`config.mk`:
```
export PLATFORM = asap7
export DESIGN_NAME = nibble_serial_adder
export DESIGN_NICKNAME = d
export VERILOG_FILES = /design/src/rtl/nibble_serial_adder.sv
export SDC_FILE = /design/constraint.sdc
export NUM_CORES = 1
export LEC_CHECK = 0
export ABC_AREA = 1
export BUFFER_PORTS_ARGS = -buffer_cell BUFx2_ASAP7_75t_R
export CAP_MARGIN = 20
export CORE_MARGIN = 1.2
export CORE_UTILIZATION = 25
export CORNER = BC
export CTS_BUF_LIST = BUFx4_ASAP7_75t_R BUFx8_ASAP7_75t_R
export DETAILED_ROUTE_END_ITERATION = 12
export HOLD_SLACK_MARGIN = 8.0
export SETUP_SLACK_MARGIN = 40.0
export SYNTH_ARGS = -nofsm -noshare
export SYNTH_HDL_FRONTEND = slang
export SYNTH_SLANG_ARGS = --single-unit
```
`constraint.sdc`:
```
# times in ps, capacitances in fF
create_clock -name clk -period 600 [get_ports clk]
set_input_delay 60 -clock clk [delete_from_list [all_inputs] [get_ports clk]]
set_output_delay 60 -clock clk [all_outputs]
set_load 0.5 [all_outputs]
```
`src/rtl/nibble_serial_adder.sv`:
```
// ============================================================================
// Module   : nibble_serial_adder
// Brief    : WIDTH-bit adder time-multiplexed over one 4-bit G/P lookahead
//            slice, LSB nibble first. Define NIBBLE_SERIAL_ADDER_SUB_EN to add
//            the sub input and the signed-overflow output ovf.
// Revision : 1.0  initial release
// ============================================================================
`default_nettype none

module nibble_serial_adder #(
    parameter int WIDTH = 16
) (
    input  logic             clk,
    input  logic             rst_n,
    input  logic             in_valid,
    output logic             in_ready,
    input  logic [WIDTH-1:0] a,
    input  logic [WIDTH-1:0] b,
    input  logic             cin,
    output logic             out_valid,
    input  logic             out_ready,
`ifdef NIBBLE_SERIAL_ADDER_SUB_EN
    input  logic             sub,
    output logic             ovf,
`endif
    output logic [WIDTH-1:0] s,
    output logic             cout,
    output logic             busy
);

    localparam int NIB   = WIDTH / 4;
    localparam int IDX_W = (NIB > 1) ? $clog2(NIB) : 1;
    localparam logic [IDX_W-1:0] LAST_IDX = IDX_W'(NIB - 1);

    typedef enum logic [1:0] {
        IDLE = 2'd0,
        RUN  = 2'd1,
        DONE = 2'd2
    } state_t;

    state_t           r_state;
    state_t           w_state_nxt;
    logic [WIDTH-1:0] r_a;
    logic [WIDTH-1:0] r_b;
    logic [IDX_W-1:0] r_idx;
    logic             r_carry;
    logic [WIDTH-1:0] r_s;
    logic             r_cout;
    logic             r_ovf;

    logic [3:0]       w_a_nib;
    logic [3:0]       w_b_raw;
    logic [3:0]       w_b_nib;
    logic [3:0]       w_g;
    logic [3:0]       w_p;
    logic [4:0]       w_c;
    logic [3:0]       w_sum;

    assign w_a_nib = r_a[{r_idx, 2'b00} +: 4];
    assign w_b_raw = r_b[{r_idx, 2'b00} +: 4];

`ifdef NIBBLE_SERIAL_ADDER_SUB_EN
    logic r_sub;
    assign w_b_nib = r_sub ? ~w_b_raw : w_b_raw;
    assign ovf     = r_ovf;
`else
    assign w_b_nib = w_b_raw;
`endif

    // Carry lookahead across the slice; w_c[3] is the carry into the nibble MSB.
    assign w_g    = w_a_nib & w_b_nib;
    assign w_p    = w_a_nib ^ w_b_nib;
    assign w_c[0] = r_carry;
    assign w_c[1] = w_g[0] | (w_p[0] & w_c[0]);
    assign w_c[2] = w_g[1] | (w_p[1] & w_g[0]) | (w_p[1] & w_p[0] & w_c[0]);
    assign w_c[3] = w_g[2] | (w_p[2] & w_g[1]) | (w_p[2] & w_p[1] & w_g[0])
                  | (w_p[2] & w_p[1] & w_p[0] & w_c[0]);
    assign w_c[4] = w_g[3] | (w_p[3] & w_g[2]) | (w_p[3] & w_p[2] & w_g[1])
                  | (w_p[3] & w_p[2] & w_p[1] & w_g[0])
                  | (w_p[3] & w_p[2] & w_p[1] & w_p[0] & w_c[0]);
    assign w_sum  = w_p ^ w_c[3:0];

    always_comb begin
        w_state_nxt = r_state;
        in_ready    = 1'b0;
        out_valid   = 1'b0;
        busy        = 1'b1;
        case (r_state)
            IDLE: begin
                in_ready = 1'b1;
                busy     = 1'b0;
                if (in_valid) begin
                    w_state_nxt = RUN;
                end
            end
            RUN: begin
                if (r_idx == LAST_IDX) begin
                    w_state_nxt = DONE;
                end
            end
            DONE: begin
                out_valid = 1'b1;
                if (out_ready) begin
                    w_state_nxt = IDLE;
                end
            end
            default: begin
                w_state_nxt = IDLE;
            end
        endcase
    end

    always_ff @(posedge clk) begin
        if (!rst_n) begin
            r_state <= IDLE;
            r_a     <= '0;
            r_b     <= '0;
            r_idx   <= '0;
            r_carry <= 1'b0;
            r_s     <= '0;
            r_cout  <= 1'b0;
            r_ovf   <= 1'b0;
`ifdef NIBBLE_SERIAL_ADDER_SUB_EN
            r_sub   <= 1'b0;
`endif
        end else begin
            r_state <= w_state_nxt;
            case (r_state)
                IDLE: begin
                    if (in_valid) begin
                        r_a   <= a;
                        r_b   <= b;
                        r_idx <= '0;
`ifdef NIBBLE_SERIAL_ADDER_SUB_EN
                        r_sub   <= sub;
                        r_carry <= sub ? 1'b1 : cin;
`else
                        r_carry <= cin;
`endif
                    end
                end
                RUN: begin
                    r_s[{r_idx, 2'b00} +: 4] <= w_sum;
                    r_carry                  <= w_c[4];
                    r_idx                    <= r_idx + 1'b1;
                    if (r_idx == LAST_IDX) begin
                        r_cout <= w_c[4];
                        r_ovf  <= w_c[3] ^ w_c[4];
                    end
                end
                default: begin
                end
            endcase
        end
    end

    assign s    = r_s;
    assign cout = r_cout;

endmodule

`default_nettype wire

```
Yosys cells after proc, flatten, opt, wreduce, memory -nomap -nowiden
Index checks and enable logic that the tools add are counted.
Word-level totals
  flip-flop bits (word level): 54
  input port bits: 37
Operators by class
  add/sub/neg operators: 2
  equality and inequality tests: 6
  shift operators: 4
  mux-type cells: 12
  bitwise logic cells: 29
  reduce and logical (&&, ||, !) cells: 6
Operators by type and width (count)
  indexed part select 16 x 5 -> 4 bit: 2
  bitwise AND 1 bit: 16
  bitwise mux 16 bit: 1
  variable shift 4 x 6 -> 16 bit (first input constant): 1
  indexed part select 4 x 6 -> 16 bit: 1
  OR 1 bit: 10
  2-to-1 mux 2 bit: 4
  XOR 4 bit: 2
  inequality test 2 bit (second input constant): 3
  negator 4 -> 6 bit: 1
  one-hot mux 2 bit (3 select lines): 1
  AND reduction 2 bit: 3
  bitwise AND 4 bit: 1
  == test 2 bit (second input constant): 2
  2-to-1 mux 1 bit: 4
  one-hot mux 2 bit (2 select lines): 1
  AND reduction 3 bit: 1
  adder 2 x 1 -> 2 bit (second input constant): 1
  == test 2 x 1 -> 1 bit (second input constant): 1
  logical NOT 2 bit: 1
  one-hot mux 1 bit (2 select lines): 1
  nonzero test 2 bit: 1

Longest topological paths before layout
Gate-level depths: netlist of run 1.
  depth after elaboration: 9
  gate-level depth with buffers: 12

Worst setup path before layout of run 1
OpenSTA, ideal clock, no wires.
  path type: register to register
  start point: register r_idx[0]
  end point: register r_s[13] (netlist: s[13])
  setup time: 15.2 ps
  arrival: 251.3 ps
  setup slack: 333.6 ps
  cell stages (with the launch flop): 10
  path buffers: 2
  cell sequence: DFFHQNx1 > BUFx12f > BUFx12f > NOR2x1 > AO22x1 > AOI221x1 > FAx1 > INVx1 > FAx1 > OA21x2
Between the ends
  word-level cells in the longest chain between the ends: 9
  elaborated cells on any way between the ends: 24
  those cells by class: add/sub (1); shift (4); mux (1); bitwise (18)
RTL lines
  from (decl): line 45  | logic [IDX_W-1:0] r_idx;
  from (signal assigned): line 145  | r_idx <= r_idx + 1'b1;
  indexed part select 16 x 5 -> 4 bit (on tied branches): line 59, 60
  XOR 4 bit / bitwise AND 4 bit (equally long branches): line 72, 71
  bitwise AND 1 bit (on tied branches): line 76, 77
  OR 1 bit (tied with other cells): line 76  | assign w_c[3] = w_g[2] | (w_p[2] & w_g[1]) | (w_p[2] & w_p[1] & w_g[0])
  OR 1 bit / bitwise AND 1 bit (equally long branches): line 76, 77
  OR 1 bit: line 77  | | (w_p[2] & w_p[1] & w_p[0] & w_c[0]);
  XOR 4 bit: line 81  | assign w_sum = w_p ^ w_c[3:0];
  indexed part select 4 x 6 -> 16 bit: line 143  | r_s[{r_idx, 2'b00} +: 4] <= w_sum;
  bitwise mux 16 bit *: line 143
  to (signal, indexed assignment): line 143
  to (decl): line 47  | logic [WIDTH-1:0] r_s;
Every way passes the cells marked *; elsewhere a longest branch is shown, timed or not.
A chain may end at the register's enable or synchronous reset.

Worst setup path after layout of run 1
  start point: register r_idx[0]
  end point: register r_s[9] (netlist: s[9])
Same word-level chain as after synthesis.

==> results of run 1 <==
[power by group]
part           internal (mW)  total, mW  leakage, nW  switching (mW)
registers              0.146      0.154         8.79         0.00838
logic                 0.0316     0.0685         19.9          0.0369
clock network         0.0235     0.0700        0.560          0.0465
[path summary, 6_finish.rpt]
kind / endpoint / slack, ps / cells past startpoint
worst max-delay path: s[9] / 256 / 7
worst min-delay path: r_a[13] / 39 / 3
worst max register to register: s[9] / 256 / 7
worst min register to register: s[11] / 46 / 2
[routing by layer]
metal,vias to the layer above,wire length [µm],share of wire
M1,1194,-,-
M2,1470,355,0.43
M3,102,368,0.45
M4,36,58,0.071
M5,0,40,0.049
M6,0,0,0
M7,-,0,0
[state kept, by name, indices dropped and copies added (netlist names)]
register	flops
cout	1
r_a	16
r_b	16
r_carry	1
r_idx	2
r_state	2
s	16
[stage by stage]
stage	total power, mW	hold slack, ps	setup slack (ps)	util	area [µm²]
after global placement	0.228	45.8	258	0.288	47.3
after CTS	0.295	38.4	253	0.292	48.1
final	0.293	38.7	256	0.292	48.1
after global routing	0.302	37.0	236	0.292	48.1
after detailed placement	0.229	45.3	248	0.288	47.3
after floorplan	0.219	44.1	334	-	42.3
[worst min-delay path: cells and delay by family]
| family | cells | cell delay, ps |
|---|---|---|
| AND/OR/NAND/NOR | 1 | 14 |
| AO/OA/AOI/OAI | 1 | 13 |
| buffers and inverters | 1 | 10 |
[placed cells by master, fill, tap and decap left out, drive strengths merged]
cell,n
DFFHQN,54
AO21,29
FA,2
NOR2,55
INV,55
AOI221,2
OR2,1
OAI21,15
AND3,2
NAND2,21
AOI21,15
OR4,12
MAJ,1
XNOR2,1
OA211,14
AND2,26
XOR2,1
AO22,2
BUF,62
OA21,21
[kinds of logic (layout without fill, tap and decap cells)]
family | after synthesis | count (layout) | synth area share
fa+ha+maj | 3 | 3 | 0.0128
flops | 54 | 54 | 0.372
compound gates | 98 | 98 | 0.248
simple gates | 117 | 117 | 0.260
buf+inv | 71 | 117 | 0.0996
xor+xnor | 2 | 2 | 0.00758
[final cells by class]
type	instances	area, µm²	share of cell area
sequential	54	15.7	0.327
inverter	52	2.35	0.0488
multi-input combinational	220	22.3	0.464
clock inverter	3	0.248	0.00515
timing repair buffer	57	4.17	0.0867
clock buffer	5	0.510	0.0106
tap	94	2.74	0.0570
==> metrics.md, run 1 <==
| Metric | Value |
|---|---|
| GRT M3 Usage | 0.0770 |
| Dpl hpwl | 648 µm |
| GPL Wtd Cong | 0.532 |
| Worst r2r src | r_idx[0] |
| Core box area | 164 µm² |
| Placed insts | 477 |
| Largest net degree at the start of global routing | 47 |
| Initial Util | 0.257 |
| Row Count | 47 |
| Clock-pin slew on the worst setup and hold paths | 23 ps |
| Skew-Pair Late Insertion Delay | 45 ps |
| Post-route ant nets | 0 |
| Die Y | 15.4 µm |
| CP startpoint | r_idx[0] |
| Clock Path Buffers | 2 |
| Cts repair resizes | 0 |
| Minimum period implied by the final worst setup slack | about 340 ps |
| Largest delay share family, worst path | flip-flops |
| Worst vdd ir | 1.69 mV |
| First-pass GRT wire length | 1330 µm |
| Grt ovf | 0 |
| P per Cell Area | 6090 nW/µm² |
| I/O pin count | 57 |
| Synthesized area | 42.3 µm² |
| Vias per cell | ~5.8 |
| DRT iter0 DRCs | 45 |
| Vias | 2802 |
| Critical path startpoint category | register |
| Crit share post-route | 0.574 |
| TritonCTS clock tree | done |
| Drt first pass iters | 4 |
| Syn nets | 384 |
| Layout net count | 429 |
| Final Instance Count excl. Fillers | 485 |
| Outcome | completed |
| Clock Tree Root | BUFx4 |
| Synth Area per Inst | roughly 0.12 µm² |
| Antenna cells | 0 |
| GRT M2 Usage | 0.0971 |
| Hold Buf Count CTS | 0 |
| Share of cells above drive strength 1 | 0.363 |
| Buf/Inv on CP | 2 |
| Synth cell count leaders | DFFHQNx1 (54), NOR2x1 (53), INVx1 (50) |
| Asr flop ratio synth | 0 |
| Setup violators final | 0 |
| Hold Path Origin | a[13] |
| Most used cell, CP | FAx1 |
| Wire per inst | 1.69 µm |
| Final hold vios | 0 |
| Area growth from synthesis to layout | 13.7% |
| #FFs+latches synth | 54 |
| M4 Use GR | 0.0190 |
| Netlist cell types | 27 |
| Setup crit end kind | register |
| Crit path kind | register to register |
| Tightest Pin Transition | 188 ps |
| WL final | 821 µm |
| DRC | 0 |
| Die W | 15.4 µm |
| Cell with the most instances after synthesis | DFFHQNx1 |
| Syn Inst Count | 345 |
| Crit path DAT | 382 ps |
| Headroom to the max-slew limit | 0.412 |
| Clock tree sinks | 54 |
| HP Class | primary input to register |
| Post-CTS Setup Inserts | 0 |
| Die footprint | around 240 µm² |
| YS warnings | 1 |
| Gr usage total | 0.0426 |
| Crit-path max FO | 20 |
| Port Buffer Count | 56 |
| Slew Limit Fails | 0 |
| Leakage | just under 30 nW |
| Highest clock rate | 2900 MHz |
| Top cell type's share of synthesized area | 0.372 |
| Max-capacitance violation count | 0 |
| Ys flop type | DFFHQNx1 |
| RSZ-0062 raised after global routing | no |
| Worst path slowest cell | DFFHQNx1 |
| CP Cell Sequence | INVx3, NOR2x1, AOI221x1, FAx1, INVx1, FAx1, OA21x2 |
| Setup TNS | 0 ps |
| Setup Skew | between 3 and 4 ps |
| H-tree Lvls | 2 |
| Area leader, netlist | DFFHQNx1 |
| Vias in the first global route | 2753 |
| Sequential element share of the synthesized area | 0.372 |
| CP max stage delay | roughly 110 ps |
| Synth area leaders | DFFHQNx1 (37%), NOR2x1 (11%), AO21x1 (6.0%) |
| Fill count | 788 |
| Gr busiest metal | M2 |
| Crit path required time | 637 ps |
| Total CTS buffers | 5 |
(Power assumes the default switching activity.)
==> run 2: changes to the inputs <==
==> constraint.sdc (replaced) <==
# times in ps, capacitances in fF
create_clock -name clk -period 290 [get_ports clk]
set_input_delay 29 -clock clk [delete_from_list [all_inputs] [get_ports clk]]
set_output_delay 29 -clock clk [all_outputs]
set_load 0.5 [all_outputs]
==> metrics.md, run 2 (synthesis gave the netlist of run 1 again) <==
| Metric | Value |
|---|---|
| Skew-Pair Late Insertion Delay | 46 ps (about the same) |
| Total CTS buffers | 5 (unchanged) |
| Slack of the critical path | 53.3 ps (-202 ps) |
| Area after DPL | 47.8 µm² (+1.0%) |
| DRC | 0 (unchanged) |
| Area growth from synthesis to layout | 18.8% |
| Largest net degree at the start of global routing | 54 (+15%) |
| RSZ-0062 raised after global routing | no |
| First-pass GRT wire length | 1370 µm (+2.5%) |
| Highest clock rate | 4220 MHz (+45%) |
| Core box area | 164 µm² (unchanged) |
| Initial Util | 0.257 (unchanged) |
| Vias in the first global route | 2847 (+3.4%) |
| Critical path startpoint category | register |
| HP Class | primary input to register |
| Crit share post-route | 0.816 (+0.242) |
| WL final | 837 µm (+1.9%) |
| Commonest non-fill, non-tap cell in the layout | BUFx2 |
| Most used cell, CP | NOR2x1 |
| Dpl hpwl | 660 µm (+1.9%) |
| Leakage | 31.0 nW (+6.2%) |
| Vias | 2937 (+4.8%) |
| Headroom to the max-slew limit | 0.592 (+0.180) |
| Gr usage total | 0.0435 (+0.000938) |
| Crit path DAT | 275 ps (-107 ps) |
| CP max stage delay | 57 ps (-54 ps) |
| Crit path kind | register to register |
| Crit-path max FO | 12 (-40%) |
| CP Cell Sequence | INVx3, NOR2x1, AOI221x1, FAx1, OAI21x1, NOR2x1, NAND2x2, NAND2x1, XOR2x2, AOI21x1 |
| Final Instance Area | 50.3 µm² (+4.5%) |
| Worst path slowest cell | DFFHQNx2 |
| TritonCTS clock tree | done |
| H-tree Lvls | 2 (unchanged) |
| Crit path required time | 328 ps (-309 ps) |
| Worst slack, placed | 40.8 ps (-207 ps) |
| Post-route ant nets | 0 (unchanged) |
| Vias per cell | 5.76 (-0.32%) |
| Share of cells above drive strength 1 | 0.413 (+0.0503) |
| Minimum period implied by the final worst setup slack | 237 ps (-108 ps) |
| Setup violators final | 0 (unchanged) |
| I/O pin count | 57 (unchanged) |
| GPL Wtd Cong | 0.558 (+5.0%) |
| Final Instance Count excl. Fillers | 510 (+5.2%) |
| Die W | 15.4 µm (unchanged) |
| P per Cell Area | 12400 nW/µm² (+100%) |
| Final hold vios | 0 (unchanged) |
| Drt first pass iters | 4 (unchanged) |
| Setup TNS | 0 ps (unchanged) |
| Most frequent cells in the layout | BUFx2 (76), NOR2x1 (52), DFFHQNx1 (52) |
| Slew Limit Fails | 0 (unchanged) |
| Tightest Pin Transition | 130 ps (-57.6 ps) |
| Antenna cells | 0 (unchanged) |
| DRT iter0 DRCs | 28 (-38%) |
| Grt ovf | 0 (unchanged) |
| Max-capacitance violation count | 0 (unchanged) |
| Layout net count | 454 (+5.8%) |
| Setup crit end kind | register |
| Die footprint | 237 µm² (unchanged) |
| Port Buffer Count | 56 (unchanged) |
| Placed insts | 481 (+0.84%) |
| Row Count | 47 (unchanged) |
| Worst vdd ir | 3.38 mV (+100%) |
| Clock Path Buffers | 2 (unchanged) |
| Setup Skew | 3.67 ps (-0.211 ps) |
| Outcome | completed |
| Clock tree sinks | 54 (unchanged) |
| Clock-pin slew on the worst setup and hold paths | 24 ps (about the same) |
| Clock Tree Root | BUFx4 |
| Wire per inst | 1.64 µm (-3.0%) |
| Largest delay share family, worst path | flip-flops |
| Buf/Inv on CP | 1 (-1) |
| Die Y | 15.4 µm (unchanged) |
## run 2: worst reg2reg max path: cells and delay by family, from the launching register on
family / cells / stage delay (ps)
DFF: 1 / 57
and+or+nand+nor: 4 / 51
AOI/OAI and AO/OA: 3 / 45
adders and majority gates: 1 / 28
xor gates and xnor gates: 1 / 26
buffers and inverters: 1 / 22
## run 2: metrics by stage
| step | utilization | hold WS, ps | power, mW |
|---|---|---|---|
| 2_1_floorplan | - | 44.1 | 0.455 |
| 3_3_place_gp | 0.291 | 46.5 | 0.477 |
| 3_5_place_dp | 0.291 | 46.2 | 0.478 |
| 4_1_cts | 0.303 | 8.05 | 0.627 |
| 5_1_grt | 0.306 | 8.23 | 0.645 |
| 6_report | 0.306 | 8.95 | 0.626 |
## run 2: report_power, final
part           total (mW)  internal [mW]  switching, mW
Combinational       0.158         0.0732         0.0850
Clock               0.153         0.0506          0.102
Sequential          0.315          0.302         0.0128
Total               0.626          0.426          0.200
## run 2: layout make-up
class / instances / area [µm²]
clock buffer: 5 / 0.510
inverter: 52 / 2.35
fill: 818 / 114
timing repair buffer: 82 / 6.09
multi-input combinational: 220 / 22.5
clock inverter: 3 / 0.306
sequential: 54 / 15.8
tap: 94 / 2.74
## run 2: routing by layer
metal	up-vias	track usage	wire length, µm	share of wire
M7	-	0	0	0
M2	1542	0.101	370	0.44
M4	33	0.0159	49	0.059
M5	0	0.0140	33	0.039
M6	0	0	0	0
M3	118	0.0818	383	0.46
M1	1244	-	-	-
## run 2: final timing paths
kind             from      to  slack (ps)  cells past startpoint
max reg2reg  r_idx[0]    s[3]          53                     10
min reg2reg     s[11]   s[11]          47                      2
max          r_idx[0]    s[3]          53                     10
min              b[9]  r_b[9]           9                      3
## run 2: what timing repair did
item / in CTS / in global routing
hold buffers: 16 / 4
endpoints found under the setup margin: 0 / 12
setup buffers: 0 / 1
resized for setup: 0 / 3
endpoints found under the hold margin: 16 / 4
